==> config.mk <==
export PLATFORM = ihp-sg13g2
export DESIGN_NAME = oled_spi_master
export DESIGN_NICKNAME = d
export VERILOG_FILES = /design/src/rtl/oled_spi_master.sv
export SDC_FILE = /design/constraint.sdc
export NUM_CORES = 1
export LEC_CHECK = 0
export BUFFER_PORTS_ARGS = -buffer_cell sg13g2_buf_4
export CAP_MARGIN = 15
export CORE_MARGIN = 22
export CORE_UTILIZATION = 29
export DETAILED_ROUTE_END_ITERATION = 10
export PLACE_DENSITY = 0.51
export REMOVE_ABC_BUFFERS = 1
export SLEW_MARGIN = 20
export SYNTH_ARGS = -nofsm -noshare
export SYNTH_HDL_FRONTEND = slang
export SYNTH_SLANG_ARGS = --single-unit
==> constraint.sdc <==
create_clock -name i_Clk -period 1.49 [get_ports i_Clk]
set_input_delay 0.0745 -clock i_Clk [delete_from_list [all_inputs] [get_ports i_Clk]]
set_output_delay 0.0745 -clock i_Clk [all_outputs]
set_load 0.02 [all_outputs]
==> src/rtl/oled_spi_master.sv <==
// SPI master for dual-controller OLED panels: runs the panel hardware reset, then
// shifts command/data words out in SPI mode 0, MSB first, from a valid/ready stream.
module oled_spi_master #(
  parameter int CLK_DIV         = 2,
  parameter int WORD_W          = 8,
  parameter int NUM_CS          = 2,
  parameter int RES_LOW_CYCLES  = 500000,
  parameter int RES_WAIT_CYCLES = 500000,
  localparam int SEL_W = (NUM_CS > 1) ? $clog2(NUM_CS) : 1
) (
  input  logic              i_Clk,
  input  logic              i_Rst,
  input  logic              i_Valid,
  output logic              o_Ready,
  input  logic [WORD_W-1:0] i_Data,
  input  logic              i_DC,
  input  logic [SEL_W-1:0]  i_CS_Sel,
  input  logic              i_Res_Req,
  output logic              o_Done,
  output logic              o_Err,
  output logic              o_Res,
  output logic [NUM_CS-1:0] o_CS_n,
  output logic              o_DC,
  output logic              o_SCK,
  output logic              o_MOSI
);

  localparam int MAX_A   = (CLK_DIV > WORD_W) ? CLK_DIV : WORD_W;
  localparam int MAX_B   = (RES_LOW_CYCLES > RES_WAIT_CYCLES) ? RES_LOW_CYCLES : RES_WAIT_CYCLES;
  localparam int MAX_CNT = (MAX_A > MAX_B) ? MAX_A : MAX_B;
  localparam int CNT_W   = $clog2(MAX_CNT + 1);

  localparam logic [CNT_W-1:0] DIV_LAST  = CNT_W'(CLK_DIV - 1);
  localparam logic [CNT_W-1:0] BIT_LAST  = CNT_W'(WORD_W - 1);
  localparam logic [CNT_W-1:0] LOW_LAST  = CNT_W'(RES_LOW_CYCLES - 1);
  localparam logic [CNT_W-1:0] WAIT_LAST = CNT_W'(RES_WAIT_CYCLES - 1);

  typedef enum logic [2:0] {RST_LOW, RST_WAIT, IDLE, SETUP, SHIFT, HOLD} state_t;

  state_t            state;
  logic [CNT_W-1:0]  cnt;
  logic [CNT_W-1:0]  bit_cnt;
  logic              sel_err;
  logic [WORD_W-1:0] shreg;

  // Out-of-range selects leave every chip select inactive.
  function automatic logic [NUM_CS-1:0] cs_decode(input logic [SEL_W-1:0] sel);
    logic [NUM_CS-1:0] r;
    r = '1;
    for (int i = 0; i < NUM_CS; i++) begin
      if (int'(sel) == i) r[i] = 1'b0;
    end
    return r;
  endfunction

  // Word shift register: remaining bits after the one currently on o_MOSI.
  always_ff @(posedge i_Clk) begin
    if (state == IDLE && i_Valid && !i_Res_Req) begin
      shreg <= i_Data << 1;
    end else if (state == SHIFT && cnt == DIV_LAST && o_SCK) begin
      shreg <= shreg << 1;
    end
  end

  always_ff @(posedge i_Clk) begin
    o_Done <= 1'b0;
    o_Err  <= 1'b0;
    if (i_Rst) begin
      state   <= RST_LOW;
      cnt     <= '0;
      bit_cnt <= '0;
      sel_err <= 1'b0;
      o_Res   <= 1'b0;
      o_CS_n  <= '1;
      o_SCK   <= 1'b0;
      o_MOSI  <= 1'b0;
      o_DC    <= 1'b0;
      o_Ready <= 1'b0;
    end else begin
      case (state)
        RST_LOW: begin
          if (cnt == LOW_LAST) begin
            state <= RST_WAIT;
            cnt   <= '0;
            o_Res <= 1'b1;
          end else begin
            cnt <= cnt + 1'b1;
          end
        end
        RST_WAIT: begin
          if (cnt == WAIT_LAST) begin
            state   <= IDLE;
            cnt     <= '0;
            o_Ready <= 1'b1;
          end else begin
            cnt <= cnt + 1'b1;
          end
        end
        IDLE: begin
          if (i_Res_Req) begin
            state   <= RST_LOW;
            cnt     <= '0;
            o_Res   <= 1'b0;
            o_Ready <= 1'b0;
          end else if (i_Valid) begin
            state   <= SETUP;
            cnt     <= '0;
            o_Ready <= 1'b0;
            o_CS_n  <= cs_decode(i_CS_Sel);
            o_DC    <= i_DC;
            o_MOSI  <= i_Data[WORD_W-1];
            sel_err <= (int'(i_CS_Sel) >= NUM_CS);
          end
        end
        SETUP: begin
          if (cnt == DIV_LAST) begin
            state   <= SHIFT;
            cnt     <= '0;
            bit_cnt <= '0;
            o_SCK   <= 1'b1;
          end else begin
            cnt <= cnt + 1'b1;
          end
        end
        SHIFT: begin
          if (cnt != DIV_LAST) begin
            cnt <= cnt + 1'b1;
          end else begin
            cnt <= '0;
            if (o_SCK) begin
              // Falling edge: present the next bit; the last bit stays on the line.
              o_SCK <= 1'b0;
              if (bit_cnt != BIT_LAST) o_MOSI <= shreg[WORD_W-1];
            end else if (bit_cnt == BIT_LAST) begin
              state <= HOLD;
            end else begin
              bit_cnt <= bit_cnt + 1'b1;
              o_SCK   <= 1'b1;
            end
          end
        end
        HOLD: begin
          if (cnt == DIV_LAST) begin
            state   <= IDLE;
            cnt     <= '0;
            o_CS_n  <= '1;
            o_Ready <= 1'b1;
            o_Done  <= 1'b1;
            o_Err   <= sel_err;
          end else begin
            cnt <= cnt + 1'b1;
          end
        end
        default: begin
          state <= RST_LOW;
          cnt   <= '0;
          o_Res <= 1'b0;
        end
      endcase
    end
  end

endmodule

==> results of run 1 <==
path summary, 6_finish.rpt:
check        cells after the start  startpoint       end  slack (ns)
max                              7     cnt[16]  shreg[4]        0.06
min                              3        i_DC      o_DC        0.07
max reg2reg                      7     cnt[16]  shreg[4]        0.06
min reg2reg                      2       o_Res     o_Res        0.30
critical path: cells and delay by family (launching register included):
kind,cells,cell delay (ns)
compound gates,1,0.17
buf+inv,1,0.09
flops,1,0.18
mux,1,0.17
simple gates,4,0.71
state kept, by name, indices dropped and copies added (netlist names):
register  count
bit_cnt      19
cnt          19
o_CS_n        2
o_DC          1
o_Done        1
o_MOSI        1
o_Ready       1
o_Res         1
o_SCK         1
shreg         7
state         3
logic make-up (layout without fill, tap and decap cells):
logic type | after synthesis | count (layout)
XOR/XNOR | 15 | 15
flip-flops | 56 | 56
multiplexers | 15 | 15
buffers and inverters | 35 | 110
AND/OR/NAND/NOR | 195 | 195
AO/OA/AOI/OAI | 58 | 58
other | 2 | 57
layout make-up:
cell class	count	area (um^2)
sequential	56	2740
fill	1317	12700
tie	57	414
clock buffer	9	212
inverter	16	87.1
multi-input combinational	283	3000
timing repair buffer	85	875
placed cells by master (no fill, tap or decap), drive strengths merged:
master  Yosys  layout
tiehi       1      56
inv        16      16
o21ai      31      31
and2        9       9
xor2        6       6
or3         7       7
nor2b       8       8
a221oi      2       2
tielo       1       1
nand4      14      14
dfrbpq     56      56
buf        19      94
a21oi      16      16
nand2b      8       8
a22oi       4       4
or2         4       4
a21o        5       5
nor3       10      10
nor2       43      43
xnor2       9       9
nor4       14      14
or4        15      15
nand3b      2       2
nand3      15      15
and4        4       4
and3        7       7
mux2       15      15
nand2      35      35
metrics by stage:
step / worst slack [ns] / utilization, %
floorplan: -0.129 / -
global placement: 0.0232 / 34.6
detailed placement: -0.00539 / 34.6
CTS: 0.00510 / 35.8
global route: -0.0179 / 36.6
finish: 0.0572 / 36.6
routing by layer:
| metal | global-route usage, % | vias up |
|---|---|---|
| Metal1 | - | 1581 |
| Metal2 | 10.9 | 1333 |
| Metal3 | 7.07 | 31 |
| Metal4 | 0 | 0 |
| Metal5 | 0 | - |
power by group through the flow:
| stage | combinational, mW | clock, mW | sequential, mW |
|---|---|---|---|
| final | 0.118 | 0.809 | 2.04 |
| after global routing | 0.131 | 0.896 | 2.03 |
| after CTS | 0.0986 | 0.845 | 2.03 |
| after detailed placement | 0.0983 | 0 | 2.06 |
| after global placement | 0.0973 | 0 | 2.06 |
| after floorplan | 0.0467 | 0 | 2.05 |
repair_timing:
action / 4_1_cts / 5_1_grt
gates resized for setup: 0 / 18
setup buffers: 3 / 7
endpoints found under the setup margin: 2 / 25
cloned: 0 / 0
pin swaps: 2 / 18
==> metrics.cfg, run 1 <==
[clock_network]
cts_hold_buf = 0
tritoncts = done
cts_root_buffer = buf_8
cts_made_buffers = 9
cts.clk_slew.worst_paths_ns = 0.03
clockBufferDepth = 2
cts_sinks = 56
htree_num_levels = 3
clk_latency_ns = 0.18

[power_and_ir_drop]
p_seq_share_pct = 68.7
clockPowerShare_pct = 27.3
intPower_mw = 2.53
total_power_mw = 2.96
leakagePower_nw = 816
power_switching_mw = 0.431
swShare_pct = 14.6
irDropWorstVdd_mv = 3.22
p_comb_share_pct = 4.0
pwr_density_cell_nw_per_um2 = 404

[synthesis]
synth_compound_area_share_pct = 9.51
synthMuxAreaShare_pct = 4.56
ys_ff_latch = 56
ys.warnings.count = 1
synth_top_area_share_pct = 46.0
syn-cell-area_um2 = 5970
avgSynthCellArea_um2 = 15.9
netlist_top_cells_count = dfrbpq_1 (56), nor2_1 (43), nand2_1 (34)
synthCells = 376
synth-simple-area-share_pct = 31.8
synthMostInstantiatedCell = dfrbpq_1
synth-seq-area-share_pct = 46.0
synth_top_cell_by_area = dfrbpq_1
synthFlopType = dfrbpq_1
synth_comb_area_leader = simple AND/OR/NAND/NOR gates
synth_cell_types = 35
synth_xor_area_share_pct = 3.65
synth.area.top_cells = dfrbpq_1 (46%), nor2_1 (5.2%), o21ai_1 (4.7%), mux2_1 (4.6%), nand2_1 (4.1%)

[timing]
finClkSkew_ns = 0.00275
fin_crit_sh_pct = 96.2
fin_setup_tns_ns = 0
rsz0062_at_grt = true
drv_fanout = 0
hold_viol_final = 0
fmax_mhz = 698
worstMarginPinSlew_ns = 0.231
hold_ws_ns = 0.0651
final-max-slew-violation-count = 0
fin_crit_ns = 1.43
finalSetupViolCount = 0
maxSlewHeadroom_pct = 90.8

[global_route]
antenna_found_initial = 0
grt_pass1_wl_mm = 18.2
track_usage_pct = 4.39
grt_overflow_total = 0
grt_pass1_vias = 3055
grt_max_degree = 9

[routing]
vias = 2945
routed.top_layer = Metal4
metal4_length_um = 131
wl_metal3_mm = 4.99
vias_per_cell = 5.82
drc = 0
wire_per_inst_um = 21.8
dr.pass1.iters = 4
routed_wl_mm = 11.0
ant_nets = 0
initialDrtViolationCount = 140
drt-metal2-wl_mm = 5.89

[floorplan]
fp.coreArea_um2 = 20000
tap_cells = 0
start_util_pct = 29.8
die_height_um = 187
ios = 23
die_w_um = 187
fp.dieArea_um2 = 35100
row_count = 37

[setup_path]
cpMaxStageDelayCell = or4_1
path_max_fanout = 7
cp.required_ns = 1.55
crit_type = flop to flop
path_cells = or4_1 -> or4_1 -> or3_1 -> buf_4 -> nor2_1 -> a21oi_2 -> mux2_1
cp-start-kind = flop
max_stage_delay_ns = 0.23
cp_common_cell = or4_1
cp_data_arrival_time_ns = 1.49
critPathCaptureType = flop

[place]
io_buffers = 21
place_area_um2 = 6930
place_hpwl_mm = 8.62
placed_cells = 487
gp_congestion = 0.484

[outcome]
status = finished clean

[run]
maxCapViolCount = 0

[finish]
area_growth_syn_to_layout_pct = 22.8
drive_gt1_share_pct = 12.3
fin_cells = 506
final_cell_area_um2 = 7330
antenna_cells = 0
final_nets = 522

[min_path]
hold_class = primary input to flop

No activity file was read; power rests on OpenSTA's default activity.
==> run 2: changes to the inputs <==
ABC_AREA = 1   (was default)
GPL_ROUTABILITY_DRIVEN = 0   (was default)
==> run 2 against run 1 <==
Critical endpoint is now bit_cnt[8]. Design area down 1.4%. Clock power about the same. Clock-buffer cell count unchanged. Combinational power down 18%. Wire length down 3.0%. Worst hold slack worse by 0.0098 ns. Non-clock buffer count up 12. Clock skew up 0.0013 ns.
==> metrics.cfg, run 2 <==
[routing]
wl_metal3_mm = 4.81  ; -3.5%
vias_per_cell = 5.28  ; -9.2%
metal4_length_um = 154  ; +18%
routed_wl_mm = 10.7  ; -3.0%
dr.pass1.iters = 4  ; unchanged
drt-metal2-wl_mm = 5.72  ; -3.0%
initialDrtViolationCount = 111  ; -21%
drc = 0  ; unchanged
wire_per_inst_um = 19.1  ; -12%
vias = 2949  ; +0.14%
ant_nets = 0  ; unchanged

[finish]
area_growth_syn_to_layout_pct = 27.8
top_regs = bit_cnt: 19 flops, cnt: 19 flops, shreg: 7 flops
drive_gt1_share_pct = 15.4  ; +3.2 points
finish.utilization_pct = 38.1  ; +1.5 points
final_nets = 574  ; +10%
antenna_cells = 0  ; unchanged
layout_commonest_cell = buf_1
fin_cells = 558  ; +10%
layout_common_cells = buf_1 (66), inv_1 (61), tiehi (56)

[timing]
finClkSkew_ns = 0.00405  ; +0.00130 ns
fin_crit_ns = 1.43  ; -0.00110 ns
rsz0062_at_grt = true
finalSetupViolCount = 0  ; unchanged
hold_viol_final = 0  ; unchanged
final-max-slew-violation-count = 0  ; unchanged
fin_crit_sh_pct = 96.1  ; about the same
setup_ws_ns = 0.0583  ; +0.00110 ns
fmax_mhz = 698  ; about the same
drv_fanout = 0  ; unchanged
hold_ws_ns = 0.0553  ; -0.00982 ns
worstMarginPinSlew_ns = 0.247  ; +0.0152 ns
maxSlewHeadroom_pct = 90.2  ; -0.61 points

[clock_network]
htree_num_levels = 3  ; unchanged
clockBufferDepth = 2  ; unchanged
clk_latency_ns = 0.18  ; about the same
cts_root_buffer = buf_8
tritoncts = done
cts_made_buffers = 9  ; unchanged
cts_sinks = 56  ; unchanged
cts.clk_slew.worst_paths_ns = 0.03  ; about the same

[synthesis]
synth_top_cell_by_area = dfrbpq_1
ys_ff_latch = 56  ; unchanged
synth-seq-area-share_pct = 48.5  ; +2.6 points
avgSynthCellArea_um2 = 14.0  ; -12%
synthCells = 404  ; +7.4%
netlist_top_cells_count = inv_1 (66), nor2_1 (60), dfrbpq_1 (56)
syn-cell-area_um2 = 5650  ; -5.3%
synth_top_area_share_pct = 48.5  ; +2.6 points
synth_cell_types = 27  ; -23%
ys.warnings.count = 1  ; unchanged
synthFlopType = dfrbpq_1
synthMostInstantiatedCell = inv_1
synth.area.top_cells = dfrbpq_1 (49%), nor2_1 (7.7%), inv_1 (6.4%), nor3_1 (5.6%), nand2_1 (5.5%)

[setup_path]
cp.required_ns = 1.55  ; about the same
cpMaxStageDelayCell = dfrbpq_1
path_max_fanout = 6  ; -1
crit_type = flop to flop
cp-start-kind = flop
max_stage_delay_ns = 0.25  ; +0.02 ns
cp_data_arrival_time_ns = 1.49  ; about the same
crit_family = simple AND/OR/NAND/NOR gates
critPathBufInv = 3  ; +2
path_cells = inv_1 -> nor3_1 -> nor2_2 -> nor4_2 -> nand2_2 -> buf_2 -> buf_2 -> nor3_2 -> nor2_1 -> nor3_2
critPathCaptureType = flop

[power_and_ir_drop]
leakagePower_nw = 750  ; -8.0%
total_power_mw = 2.94  ; -0.61%
pwr_density_cell_nw_per_um2 = 408  ; +0.83%
irDropWorstVdd_mv = 9.54  ; +200%

[global_route]
antenna_found_initial = 0  ; unchanged
grt_pass1_vias = 2935  ; -3.9%
grt_max_degree = 9  ; unchanged
grt_pass1_wl_mm = 17.3  ; -5.3%
grt_overflow_total = 0  ; unchanged
track_usage_pct = 4.39  ; about the same

[place]
io_buffers = 21  ; unchanged
placed_cells = 519  ; +6.6%
place_hpwl_mm = 8.37  ; -2.9%
dpl_worst_slack_ns = -0.00463  ; +0.000761 ns

[floorplan]
row_count = 36  ; -2.7%
tap_cells = 0  ; unchanged
start_util_pct = 29.8  ; about the same
die_w_um = 184  ; -2.1%
ios = 23  ; unchanged
fp.dieArea_um2 = 33700  ; -4.1%
fp.coreArea_um2 = 18900  ; -5.3%
die_height_um = 184  ; -2.1%

[min_path]
hold_class = primary input to flop

[run]
maxCapViolCount = 0  ; unchanged

[outcome]
status = finished clean

-- run 2: cell count changes after synthesis, moves of 7 or more --
cell / before / now
a21oi_1: 15 / 23
nor3_1: 7 / 35
nor2_1: 43 / 60
buf_1: 12 / 4
or3_1: 7 / 0
nand2_1: 34 / 43
inv_1: 16 / 66
mux2_1: 15 / 0
xnor2_1: 9 / 0
or4_1: 15 / 0
-- run 2: cell families after synthesis --
logic type / count (synthesis) / share of synthesized area (%)
AND/OR/NAND/NOR: 216 / 33.9
buffers and inverters: 74 / 7.93
AO/OA/AOI/OAI: 56 / 9.41
flip-flops: 56 / 48.5
other: 2 / 0.257
-- run 2: path summary, 6_finish.rpt --
path | start | slack [ns] | depth (start not counted) | end
max reg2reg | state[1] | 0.06 | 10 | bit_cnt[8]
min | i_Rst | 0.06 | 2 | cnt[11]
max | state[1] | 0.06 | 10 | bit_cnt[8]
min reg2reg | o_Ready | 0.30 | 2 | o_Ready
-- run 2: report_power, final --
group | internal [mW] | total, mW | switching (mW)
Clock | 0.445 | 0.809 | 0.364
Sequential | 2.03 | 2.04 | 0.00533
Combinational | 0.0402 | 0.0970 | 0.0568
-- run 2: layout make-up --
| cell class | instances | area (um^2) |
|---|---|---|
| clock buffer | 9 | 212 |
| fill | 1265 | 11700 |
| multi-input combinational | 272 | 2540 |
| tie | 57 | 414 |
| inverter | 67 | 379 |
| sequential | 56 | 2760 |
| timing repair buffer | 97 | 925 |
-- run 2: what timing repair did --
item,CTS,global route
gates cloned,0,0
hold buffers,0,0
setup buffers,0,30
resized for setup,2,37
endpoints found under the setup margin,1,39
pin swaps,0,17
-- run 2: through the flow --
stage	TNS, ns	instance area (um^2)
CTS	0	6870
global placement	-0.0255	6630
detailed placement	-0.00463	6630
finish	0	7220
global route	-0.475	7220
floorplan	0	5970
-- run 2: per-layer routing --
metal | share of wire [%] | track usage [%] | up-vias
Metal4 | 1.4 | 0 | 0
Metal1 | - | - | 1628
Metal2 | 54 | 10.6 | 1282
Metal3 | 45 | 7.34 | 39
Metal5 | 0 | 0 | -
==> run 3: changes to the inputs <==
RECOVER_POWER = 100   (was default)
==> run 3 against run 2 <==
Combinational power barely moved. Clock skew barely moved. Global-route usage did not move. Die area did not move. Largest cell class unchanged. Cell count did not move. Utilization fell by 0.31 points.
==> metrics.cfg, run 3 (synthesized netlist as in run 2, its figures left out) <==
[outcome]
status = finished clean

[timing]
fin_setup_tns_ns = 0  ; unchanged
worstMarginPinSlew_ns = 0.253  ; +0.00594 ns
fmax_mhz = 701  ; +0.40%
final-max-slew-violation-count = 0  ; unchanged
drv_fanout = 0  ; unchanged
setup_ws_ns = 0.0641  ; +0.00575 ns
hold_viol_final = 0  ; unchanged
fin_crit_sh_pct = 95.7  ; -0.39 points
fin_crit_ns = 1.43  ; -0.00575 ns
finClkSkew_ns = 0.00406  ; +0.0000117 ns
rsz0062_at_grt = true
maxSlewHeadroom_pct = 89.9  ; -0.24 points
finalSetupViolCount = 0  ; unchanged
hold_ws_ns = 0.0567  ; +0.00137 ns

[place]
placed_cells = 519  ; unchanged
io_buffers = 21  ; unchanged
dpl_worst_slack_ns = -0.00463  ; unchanged
place_hpwl_mm = 8.37  ; unchanged
place_area_um2 = 6630  ; unchanged

[clock_network]
cts_made_buffers = 9  ; unchanged
cts_hold_buf = 0  ; unchanged
cts_sinks = 56  ; unchanged
tritoncts = done
clockBufferDepth = 2  ; unchanged
cts.clk_slew.worst_paths_ns = 0.03  ; about the same
clk_latency_ns = 0.18  ; about the same
cts_root_buffer = buf_8
htree_num_levels = 3  ; unchanged

[finish]
layout_common_cells = buf_1 (74), inv_1 (61), tiehi (56)
drive_gt1_share_pct = 14.0  ; -1.4 points
layout_commonest_cell = buf_1
fin_cells = 558  ; unchanged
finish.utilization_pct = 37.8  ; -0.31 points
final_cell_area_um2 = 7170  ; -0.80%
top_regs = bit_cnt: 19 flops, cnt: 19 flops, shreg: 7 flops
final_nets = 574  ; unchanged
antenna_cells = 0  ; unchanged
area_growth_syn_to_layout_pct = 26.8

[floorplan]
start_util_pct = 29.8  ; unchanged
fp.coreArea_um2 = 18900  ; unchanged
ios = 23  ; unchanged
fp.dieArea_um2 = 33700  ; unchanged
die_w_um = 184  ; unchanged
die_height_um = 184  ; unchanged
tap_cells = 0  ; unchanged
row_count = 36  ; unchanged

[routing]
initialDrtViolationCount = 112  ; +0.90%
wl_metal3_mm = 4.83  ; +0.52%
drt-metal2-wl_mm = 5.68  ; -0.70%
dr.pass1.iters = 4  ; unchanged
metal4_length_um = 165  ; +7.1%
vias_per_cell = 5.30  ; +0.24%
ant_nets = 0  ; unchanged
routed_wl_mm = 10.7  ; about the same
wire_per_inst_um = 19.1  ; about the same
drc = 0  ; unchanged
vias = 2956  ; +0.24%

[power_and_ir_drop]
leakagePower_nw = 752  ; +0.26%
irDropWorstVdd_mv = 9.55  ; about the same
pwr_density_cell_nw_per_um2 = 411  ; +0.81%
total_power_mw = 2.94  ; about the same

[global_route]
grt_max_degree = 9  ; unchanged
antenna_found_initial = 0  ; unchanged
grt_pass1_wl_mm = 17.3  ; unchanged
track_usage_pct = 4.39  ; unchanged
grt_overflow_total = 0  ; unchanged
grt_pass1_vias = 2935  ; unchanged

[setup_path]
cp.required_ns = 1.55  ; about the same
cp-start-kind = flop
r2r-end = bit_cnt[8]
r2r-start = state[1]
cp_data_arrival_time_ns = 1.48  ; about the same
path_max_fanout = 6  ; unchanged
r2r_cells = 10  ; unchanged
r2r_setup_slack_ns = 0.06  ; about the same
crit_type = flop to flop
critPathCaptureType = flop

[min_path]
min_from = i_Rst
hold_depth = 2  ; unchanged
hold_class = primary input to flop
whs_endpoint = cnt[11]

[run]
maxCapViolCount = 0  ; unchanged

-- run 3: worst max path at each step --
stage                     cells after the start       start     endpoint
after global placement                       10  bit_cnt[1]   bit_cnt[3]
after detailed placement                     10  bit_cnt[1]   bit_cnt[3]
after CTS                                     9      cnt[1]      cnt[17]
final                                        10    state[1]   bit_cnt[8]
after global routing                         12      cnt[2]  bit_cnt[14]
after floorplan                              10    state[2]   bit_cnt[3]
-- run 3: critical path, stage by stage (launching register included) --
cell	delay, ns
dfrbpq_1	0.25
inv_1	0.10
nor3_1	0.13
nor2_2	0.07
nor4_2	0.18
nand2_2	0.11
buf_2	0.12
buf_2	0.12
nor3_2	0.11
nor2_1	0.06
nor3_2	0.06
-- run 3: where the power goes --
part,switching [mW],total [mW],internal (mW)
combinational,0.0569,0.0971,0.0402
sequential,0.00533,2.04,2.03
clock,0.364,0.809,0.445
total,0.426,2.94,2.52
-- run 3: layer usage --
layer | track usage [%] | part of all wire, % | up-vias
Metal2 | 10.6 | 53 | 1288
Metal3 | 7.34 | 45 | 37
Metal4 | 0 | 1.5 | 0
Metal5 | 0 | 0 | -
Metal1 | - | - | 1631
-- run 3: cell type report --
cell class / instances / area (um^2)
fillers: 1269 / 11800
flip-flops and latches: 56 / 2760
multi-input cells: 272 / 2540
repair buffers: 97 / 867
tie cells: 57 / 414
inverters: 67 / 379
clock buffers: 9 / 212
-- run 3: timing repair --
item                                   CTS  global route
resized for setup                        2            37
setup buffers                            0            30
setup endpoints to repair                1            39
pin swaps                                0            17
endpoints found under the hold margin    0             0
